<file path="config.mk">
export PLATFORM = asap7
export DESIGN_NAME = la_iosequencer
export DESIGN_NICKNAME = d
export VERILOG_FILES = /design/src/rtl/la_iosequencer.sv
export SDC_FILE = /design/constraint.sdc
export NUM_CORES = 1
export LEC_CHECK = 0
export BUFFER_PORTS_ARGS = -buffer_cell BUFx4_ASAP7_75t_R
export CORE_MARGIN = 1
export CORE_UTILIZATION = 44
export CORNER = BC
export DETAILED_ROUTE_END_ITERATION = 16
export GPL_TIMING_DRIVEN = 0
export SLEW_MARGIN = 40
export SYNTH_ARGS = -nofsm -noshare
export SYNTH_HDL_FRONTEND = slang
export SYNTH_SLANG_ARGS = --single-unit
</file>
<file path="constraint.sdc">
# times in ps, capacitances in fF
create_clock -name clk -period 490 [get_ports clk]
set_input_delay 98 -clock clk [delete_from_list [all_inputs] [get_ports clk]]
set_output_delay 98 -clock clk [all_outputs]
set_load 3 [all_outputs]
</file>
<file path="src/rtl/la_iosequencer.sv">
// IO-ring power sequencer: brings ring sides up one at a time once vddio is good,
// takes them down in reverse order on request, and drops everything on supply loss.
module la_iosequencer #(
  parameter int SIDES = 4,
  parameter int DELAY = 16,
  parameter int SYNC  = 2
) (
  input  logic             clk,
  input  logic             reset,
  input  logic             pwrgood,
  input  logic             req,
  output logic [SIDES-1:0] side_en,
  output logic [SIDES-1:0] side_iso,
  output logic             ready,
  output logic             busy,
  output logic             fault
);

  localparam int IW = (SIDES > 1) ? $clog2(SIDES) : 1;
  localparam int CW = (DELAY > 1) ? $clog2(DELAY) : 1;
  localparam logic [IW-1:0] IDX_LAST = IW'(SIDES - 1);
  localparam logic [CW-1:0] CNT_LAST = CW'(DELAY - 1);

  typedef enum logic [2:0] {ST_OFF, ST_UP, ST_ON, ST_DOWN, ST_FAULT} state_t;

  state_t           state_q, state_d;
  logic [SYNC-1:0]  sync_q, sync_d;
  logic [IW-1:0]    idx_q, idx_d;
  logic [CW-1:0]    cnt_q, cnt_d;
  logic [SIDES-1:0] side_en_q, side_en_d;
  logic [SIDES-1:0] side_iso_q;
  logic             ready_q, ready_d;
  logic             busy_q, busy_d;
  logic             fault_q, fault_d;

  logic             pg_s;
  logic             any_en;
  logic             cur_set;
  logic [IW-1:0]    top_idx;

  assign sync_d = {sync_q[SYNC-2:0], pwrgood};
  assign pg_s   = sync_q[SYNC-1];

  // Highest enabled side and the enable bit at idx, found by search so that
  // idx never has to be a legal bit-select width for every SIDES.
  always_comb begin
    top_idx = '0;
    cur_set = 1'b0;
    any_en  = |side_en_q;
    for (int i = 0; i < SIDES; i++) begin
      if (side_en_q[i]) top_idx = IW'(i);
      if (IW'(i) == idx_q) cur_set = side_en_q[i];
    end
  end

  always_comb begin
    state_d   = state_q;
    idx_d     = idx_q;
    cnt_d     = cnt_q;
    side_en_d = side_en_q;
    ready_d   = ready_q;
    fault_d   = fault_q;
    case (state_q)
      ST_OFF: begin
        if (req && pg_s && !fault_q) begin
          state_d = ST_UP;
          idx_d   = '0;
          cnt_d   = '0;
        end
      end
      ST_UP: begin
        if (!req) begin
          cnt_d = '0;
          if (any_en) begin
            state_d = ST_DOWN;
            idx_d   = top_idx;
          end else begin
            state_d = ST_OFF;
          end
        end else if (cnt_q == CNT_LAST) begin
          cnt_d = '0;
          // The last side being already on means its settle period just ended.
          if (cur_set) begin
            state_d = ST_ON;
            ready_d = 1'b1;
          end else begin
            for (int i = 0; i < SIDES; i++)
              if (IW'(i) == idx_q) side_en_d[i] = 1'b1;
            if (idx_q != IDX_LAST) idx_d = idx_q + IW'(1);
          end
        end else begin
          cnt_d = cnt_q + CW'(1);
        end
      end
      ST_ON: begin
        if (!req) begin
          state_d = ST_DOWN;
          idx_d   = IDX_LAST;
          cnt_d   = '0;
          ready_d = 1'b0;
        end
      end
      ST_DOWN: begin
        if (cnt_q == CNT_LAST) begin
          cnt_d = '0;
          for (int i = 0; i < SIDES; i++)
            if (IW'(i) == idx_q) side_en_d[i] = 1'b0;
          if (idx_q != '0) idx_d = idx_q - IW'(1);
          else             state_d = ST_OFF;
        end else begin
          cnt_d = cnt_q + CW'(1);
        end
      end
      ST_FAULT: begin
        if (!req) begin
          state_d = ST_OFF;
          fault_d = 1'b0;
        end
      end
      default: state_d = ST_OFF;
    endcase
    // Supply loss overrides whatever the request logic decided above.
    if (!pg_s && (state_q == ST_UP || state_q == ST_ON || state_q == ST_DOWN)) begin
      state_d   = ST_FAULT;
      side_en_d = '0;
      ready_d   = 1'b0;
      fault_d   = 1'b1;
    end
    busy_d = (state_d == ST_UP) || (state_d == ST_DOWN);
  end

  always_ff @(posedge clk or posedge reset) begin
    if (reset) begin
      state_q    <= ST_OFF;
      sync_q     <= '0;
      idx_q      <= '0;
      cnt_q      <= '0;
      side_en_q  <= '0;
      side_iso_q <= '1;
      ready_q    <= 1'b0;
      busy_q     <= 1'b0;
      fault_q    <= 1'b0;
    end else begin
      state_q    <= state_d;
      sync_q     <= sync_d;
      idx_q      <= idx_d;
      cnt_q      <= cnt_d;
      side_en_q  <= side_en_d;
      side_iso_q <= ~side_en_d;
      ready_q    <= ready_d;
      busy_q     <= busy_d;
      fault_q    <= fault_d;
    end
  end

  assign side_en  = side_en_q;
  assign side_iso = side_iso_q;
  assign ready    = ready_q;
  assign busy     = busy_q;
  assign fault    = fault_q;

endmodule

</file>
# Word-level counts from Yosys, hierarchy flattened
# Cells that the tools add are included.
# op_classes
n_addsub,3
eq_ne,24
mux,55
bitwise_logic,1
n_reduce_logical,19
# op_table
cell,n
4-bit 2-to-1 mux,9
3-bit 2-to-1 mux,9
2-bit 2-to-1 mux,12
1-bit 2-to-1 mux,20
4-bit one-hot mux with 4 select lines,1
3-bit one-hot mux with 5 select lines,1
"3-bit by 2-bit != test with 1-bit output, second input constant",4
"3-bit != test, second input constant",4
"2-bit != test, second input constant",5
"3-bit by 2-bit equality test with 1-bit output, second input constant",3
9-bit AND reduction,1
2-bit one-hot mux with 4 select lines,1
4-bit one-hot mux with 2 select lines,1
"3-bit by 1-bit equality test with 1-bit output, second input constant",2
5-bit AND reduction,1
"4-bit by 1-bit adder with 4-bit output, second input constant",1
"2-bit equality test, first input constant",2
"4-bit equality test, second input constant",1
4-bit inverter,1
2-bit nonzero test,2
4-bit nonzero test,1
4-bit OR reduction,1
"3-bit equality test, second input constant",1
1-bit logical AND,3
12 further kinds,15
# totals
reg_bits,22
input_bits,4
output_inout_bits,11
word_cells,111

# Longest topological paths before layout
# Gate-level depths: netlist (run 1).
# depth
ltp_word,12
depth_mapped,7
mapped_depth_nobuf,5

# Worst setup path before layout (run 1)
# No wires, ideal clock.
# synth_timing
path_type,input to register
start,input req
end,"register side_en_q[2], in the netlist side_en[2]"
setup_ps,15.3
t_arrival_ps,201.8
required_ps,474.7
slack_ps,272.9
stages,6
n_path_buf,1
path_cell_list,INVx4 > OR3x1 > BUFx6f > OR3x1 > OR4x1 > AOI21x1
# synth_via
elab_chain_cells,3
# synth_rtl
element,line,source
"start, declared",11,"input logic req,"
4-bit 2-to-1 mux,72,if (!req) begin
4-bit one-hot mux with 2 select lines,63,case (state_q)
4-bit 2-to-1 mux,123,if (!pg_s && (state_q == ST_UP || state_q == ST_ON || state_q == ST_DOWN)) begin
net side_en_d[2],30,"logic [SIDES-1:0] side_en_q, side_en_d;"
"end signal, assigned",148,side_en_q <= side_en_d;
"end, declared",30,
# The timed path passes the listed nets, and every way through them passes these cells.
# A chain may end at the register's enable or synchronous reset.

==> results of run 1 <==
## cell type report
type                            count  area (sq um)  share of cell area
Tie cell                           21         0.919              0.0386
Multi-Input combinational cell     91          9.58               0.403
Inverter                           26          1.21              0.0509
Buffer                              8          1.01              0.0423
Sequential cell                    21          7.96               0.335
Clock buffer                        4         0.292              0.0123
Timing Repair Buffer               14          1.43              0.0600
Tap cell                           48          1.40              0.0588
## registers in the layout, indices dropped and copies added (netlist names)
signal	count
cnt_q	4
side_iso	4
sync_q	2
state_q	3
idx_q	2
ready	1
side_en	4
fault	1
## where the power goes
group	leakage (nW)	internal [mW]	switching, mW
registers	2.31	0.0629	0.0126
logic	10.8	0.0663	0.0754
clock network	0.174	0.0110	0.0200
## worst max-delay path, cell delays in order, from the launching register on
cell	delay, ps
DFFASRHQNx1	44
BUFx8	23
INVx2	12
BUFx4	22
## final timing paths
| check | start | to | depth (start not counted) |
|---|---|---|---|
| max | state_q[0] | busy | 3 |
| min reg2reg | sync_q[0] | sync_q[1] | 1 |
| max in group asynchronous | reset | side_iso[2] | 2 |
| min | sync_q[0] | sync_q[1] | 1 |
| max reg2reg | cnt_q[0] | idx_q[1] | 6 |
| min in group asynchronous | reset | ready | 2 |
## cells in the final DEF, fill, tap and decap left out, types with 2 or more instances in the layout
master and count:
OA21x2 7, AOI21x1 2, BUFx6f 3, OR3x1 7, TIEHIx1 21, BUFx4f 2
AND3x1 6, BUFx2 5, AND4x1 4, BUFx4 14, AND4x2 3, INVx1 23
AO21x2 2, NAND2x1 10, AND2x2 2, AO221x1 2, INVx2 2, AO21x1 15
OR4x1 2, DFFASRHQNx1 21, OAI21x1 5, OR2x2 3, AO32x1 2, NOR2x1 6
OA211x2 2
## layer usage
metal	track usage	up-vias	wire, um
M7	0	-	0
M6	0	0	0
M5	0.0232	0	11
M4	0.0151	15	30
M3	0.125	99	183
M2	0.143	791	141
M1	-	555	-
## cell families (layout without fill, tap and decap cells)
kind of cell	count (synthesis)	count (layout)	share of synthesized area
AOI/OAI and AO/OA	42	42	0.241
xor gates and xnor gates	1	1	0.00810
buffers and inverters	34	52	0.112
DFF	21	21	0.402
other	1	21	0.00221
and+or+nand+nor	48	48	0.235
## stage by stage
stage,hold slack (ps),util,instance area [sq um],cells
3_5_place_dp,31.7,0.546,23.5,229
6_report,31.9,0.553,23.8,233
5_1_grt,32.7,0.553,23.8,233
2_1_floorplan,30.8,-,20.7,167
4_1_cts,32.0,0.553,23.8,233
3_3_place_gp,31.9,0.546,23.5,229
==> metrics.md, run 1 <==
| Metric | Value |
|---|---|
| Core Rows | 24 |
| Leakage power of the design | 13.3 nW |
| Result of the run | completed |
| Worst supply voltage drop on vdd | 1860 uV |
| Max-Cap Viols | 0 |
| Global-route wire length before repair | 612 um |
| Diode insertion count for antenna repair | 0 |
| Fin crit period | 235 ps |
| Leading cell type by number of instances after synthesis | INVx1 |
| IO buf count | 14 |
| Flip-flop cell with the highest count after synthesis | DFFASRHQNx1 |
| Hold buffer count at cts | 0 |
| Detailed Route Iter0 Violations | 53 |
| Overall routing resource usage | 0.0631 |
| Register-to-register setup slack | 285 ps |
| Cell count after synthesis | 147 |
| Total routed wirelength | 366 um |
| Post-detail-place hpwl | 278 um |
| Largest area contributor in the synthesized netlist | DFFASRHQNx1 |
| Setup repair after global routing missed its margin | false |
| Worst-skew pair later-pin latency | 35 ps |
| Mean routed wirelength per cell | 1.57 um |
| Core area | 43.0 sq um |
| Number of buffers created by CTS | 3 |
| CTS H-tree lvls | 1 |
| Worst setup EP type | output port |
| Die area | 75.8 sq um |
| Floorplan die height | 8.71 um |
| Clock transition time at the flip-flop clock pins of the worst setup and hold paths | 28 ps |
| CP Max Fanout | 10 |
| Ys Warns | 1 |
| Async S/R FF share, synth | 1.00 |
| Count of unresolved DRC violations after routing | 0 |
| Area growth syn-to-layout | 20.2% |
| Number of global-route vias before repair | 1345 |
| Total standard cell area after synthesis | 19.8 sq um |
| Transition time of the tightest slew-check pin | 136 ps |
| Top post-synthesis cells by count | INVx1, DFFASRHQNx1, AO21x1, NAND2x1 |
| Total Power | 0.248 mW |
| Bufs on Longest Clock Path | 2 |
| Number of nets with antenna violations after routing | 0 |
| Final-stage net count | 190 |
| Number of sinks handled by clock tree synthesis | 21 |
| Boundary Pins | 15 |
| Type of element launching the critical path | flop |
| Class of the most critical hold timing path | reg -> reg |
| Largest net degree at the start of global routing | 22 |
| Worst-case headroom to the max-slew limit | 0.576 |
| Average size of a mapped cell | 0.135 sq um |
| Number of hold-slack violations in the final timing report | 0 |
| Starting density of the core | 0.460 |
| Sequential fraction of the synthesis area | 0.402 |
| Total vias in the final route | 1460 |
| Synth Register Bits | 21 |
| Overflow left after global routing | 0 |
| Top cells by area, synth | DFFASRHQNx1, AO21x1, INVx1 |
| Final Max Tran Viols | 0 |
| Kind of critical path | reg -> out |
| Final Wtd Congestion | 0.489 |
| Worst-case clock skew | 3.61 ps |
| Portion of the clock cycle consumed by the worst path in the final layout | 0.480 |
| Length of the first detailed-routing pass in iterations | 2 |
| Post-route setup TNS | 0 ps |
| Least setup slack across all paths after layout | 255 ps |
| CP Data Arrival Time | 137 ps |
| Ratio of cells with drive above 1 in the final layout | 0.297 |
| Clk root buf | BUFx2 |
| Ratio of routed vias to standard cells | 6.27 |
| Max Clk Rate | 4.25 GHz |
| Yosys cell types | 38 |
| Power density over the cells | 10400 mW/mm^2 |
| Number of setup violations in the final report | 0 |
| Post_cts resized | 0 |
| Layout fillers | 260 |
| Required time of the worst setup path | 392 ps |
| TritonCTS clock tree | done |
| Top-area cell type share of the netlist area | 0.402 |
| Count of buffers added by post-CTS timing repair for setup | 0 |
| Pre-CTS setup slack | 244 ps |
| X dimension of the die | 8.71 um |
Power figures use the tool's default switching activity.
==> run 2: changes to the inputs <==
--- a/config.mk
+++ b/config.mk
@@ -5,12 +5,14 @@
 export SDC_FILE = /design/constraint.sdc
 export NUM_CORES = 1
 export LEC_CHECK = 0
+export ABC_AREA = 1
 export BUFFER_PORTS_ARGS = -buffer_cell BUFx4_ASAP7_75t_R
 export CORE_MARGIN = 1
 export CORE_UTILIZATION = 44
 export CORNER = BC
 export DETAILED_ROUTE_END_ITERATION = 16
 export GPL_TIMING_DRIVEN = 0
+export PLACE_DENSITY = 0.66
 export SLEW_MARGIN = 40
 export SYNTH_ARGS = -nofsm -noshare
 export SYNTH_HDL_FRONTEND = slang
==> constraint.sdc (replaced) <==
# times in ps, capacitances in fF
create_clock -name clk -period 210 [get_ports clk]
set_input_delay 42 -clock clk [delete_from_list [all_inputs] [get_ports clk]]
set_output_delay 42 -clock clk [all_outputs]
set_load 3 [all_outputs]
==> run 2 against run 1 <==
Utilization fell by 1.6 points. Final cell count rose by 12%. Power rose to 2.7 times the previous value. First-iteration DRC count fell by 64%. Largest cell class unchanged. Highest routed layer unchanged.
==> metrics.md, run 2 <==
| Metric | Value |
|---|---|
| Result of the run | completed |
| Core area | 50.0 sq um |
| Overall routing resource usage | 0.0575 |
| Class of the most critical hold timing path | in -> reg |
| Least setup slack across all paths after layout | 12.1 ps |
| Worst-case clock skew | 4.05 ps |
| Multi-input combinational cell area | 12.6 sq um |
| CTS H-tree lvls | 1 |
| M4 WL | 32 um |
| Launch instance of the worst min-delay path | pwrgood |
| Top post-synthesis cells by count | INVx1, DFFASRHQNx1, NAND2x1, AOI21x1, NOR2x1 |
| Kind of critical path | reg -> reg |
| Ratio of routed vias to standard cells | 5.59 |
| Total vias in the final route | 1453 |
| Portion of the clock cycle consumed by the worst path in the final layout | 0.942 |
| WL M2 | 144 um |
| Final-stage net count | 213 |
| Worst R2R Start | cnt_q[0] |
| Number of setup violations in the final report | 0 |
| Largest area contributor in the synthesized netlist | DFFASRHQNx1 |
| M3 routed wirelength | 185 um |
| Top sig layer | M5 |
| Total routed wirelength | 370 um |
| Overflow left after global routing | 0 |
| TritonCTS clock tree | done |
| Length of the first detailed-routing pass in iterations | 2 |
| Max Clk Rate | 5.05 GHz |
| Number of buffers created by CTS | 3 |
| Required time of the worst setup path | 233 ps |
| Worst supply voltage drop on vdd | 4940 uV |
| Post-detail-place hpwl | 310 um |
| Detailed Route Iter0 Violations | 19 |
| Number of hold-slack violations in the final timing report | 0 |
| Top cells by area, synth | DFFASRHQNx1, AOI21x1, NAND2x2 |
| Core Rows | 26 |
| Diode insertion count for antenna repair | 0 |
| Final Wtd Congestion | 0.513 |
| CP Max Fanout | 8 |
| Starting density of the core | 0.457 |
| Post-route setup TNS | 0 ps |
| Worst-skew pair later-pin latency | 36 ps |
| Cell count after synthesis | 171 |
| Async S/R FF share, synth | 1.00 |
| Largest net degree at the start of global routing | 22 |
| Commonest non-fill, non-tap cell in the layout | INVx1 |
| IO buf count | 13 |
| Synth Register Bits | 21 |
| Leading cell type by number of instances after synthesis | INVx1 |
| Number of nets with antenna violations after routing | 0 |
| Final design area excluding fillers | 26.9 sq um |
| Layout Utilization | 0.537 |
| Bufs on Longest Clock Path | 2 |
| Pre-CTS setup slack | 13.8 ps |
| Register-to-register setup slack | 12 ps |
| Max-Cap Viols | 0 |
| Worst Reg-to-Reg Cells | 8 |
| Die area | 84.7 sq um |
| Worst setup EP type | flop |
| Average size of a mapped cell | 0.134 sq um |
| Fin crit period | 198 ps |
| Area growth syn-to-layout | 17.5% |
| Layout fillers | 279 |
| Floorplan die height | 9.21 um |
| Mean routed wirelength per cell | 1.42 um |
| Leakage power of the design | 15.5 nW |
| Transition time of the tightest slew-check pin | 138 ps |
| Number of sinks handled by clock tree synthesis | 21 |
| Flip-flop cell with the highest count after synthesis | DFFASRHQNx1 |
| Worst hold stages | 1 |
| Most frequent cells in the layout | INVx1, DFFASRHQNx1, TIEHIx1, NAND2x1 |
| Top-area cell type share of the netlist area | 0.348 |
| Total standard cell area after synthesis | 22.8 sq um |
| X dimension of the die | 9.21 um |
| Number of global-route vias before repair | 1419 |
| Count of unresolved DRC violations after routing | 0 |
| Post_cts resized | 0 |
| Sequential fraction of the synthesis area | 0.348 |
| Worst-case headroom to the max-slew limit | 0.569 |
| Total Power | 0.681 mW |
| Area occupied by registers | 7.96 sq um |
| Hold path endpoint | sync_q[0] |
| Setup repair after global routing missed its margin | false |
| Ratio of cells with drive above 1 in the final layout | 0.313 |
| Clock transition time at the flip-flop clock pins of the worst setup and hold paths | 25 ps |
| Type of element launching the critical path | flop |
| Final Max Tran Viols | 0 |
| Boundary Pins | 15 |
| Hold buffer count at cts | 0 |
| Count of buffers added by post-CTS timing repair for setup | 0 |
| Global-route wire length before repair | 640 um |
| Ys Warns | 1 |
| Yosys cell types | 25 |
| Standard cell area after detailed placement | 26.6 sq um |
| Power density over the cells | 25400 mW/mm^2 |
| Clk root buf | BUFx2 |
| Reg2Reg Capture Point | idx_q[0] |
| CP Data Arrival Time | 221 ps |
[run 2: power by group]
part	leakage, nW	internal (mW)	switching, mW
clock	0.174	0.0256	0.0467
sequential	2.31	0.159	0.0297
combinational	13.0	0.156	0.265
total	15.5	0.340	0.341
[run 2: how the worst max path moves through the flow]
stage / start / end / cells past startpoint
6_report: cnt_q[0] / idx_q[0] / 8
5_1_grt: idx_q[0] / side_iso[0] / 8
4_1_cts: cnt_q[0] / idx_q[1] / 8
3_5_place_dp: idx_q[0] / side_iso[1] / 8
3_3_place_gp: idx_q[0] / side_iso[1] / 8
2_1_floorplan: cnt_q[0] / idx_q[1] / 8
[run 2: area by class of cell]
type / instances / share of cell area
tap: 52 / 0.0565
timing repair buffer: 13 / 0.0494
multi-input combinational: 110 / 0.467
inverter: 34 / 0.0635
tie: 21 / 0.0342
buffer: 5 / 0.0217
sequential: 21 / 0.296
clock buffer: 4 / 0.0109
[run 2: cell families after synthesis]
group,synth area share
buf+inv,0.100
flops,0.348
simple gates,0.352
other cells,0.00191
compound gates,0.197
[run 2: worst max-delay path, cell delays in order (launching register included)]
cell         delay [ps]
DFFASRHQNx1          58
NOR2x2               18
NAND2x2              17
NOR2x2               25
NOR2x2               15
INVx1                11
NAND3x1              17
OAI21x1              12
NAND2x2              10
[run 2: metal layers]
layer / track usage / up-vias
M3: 0.115 / 59
M4: 0.0171 / 11
M2: 0.131 / 794
M5: 0.0159 / 0
M7: 0 / -
M1: - / 589
M6: 0 / 0
[run 2: metrics by stage]
| step | hold WS, ps | instances |
|---|---|---|
| after floorplan | 30.8 | 191 |
| after global placement | 31.5 | 256 |
| after detailed placement | 32.8 | 256 |
| after CTS | 7.72 | 260 |
| after global routing | 5.90 | 260 |
| final | 8.38 | 260 |
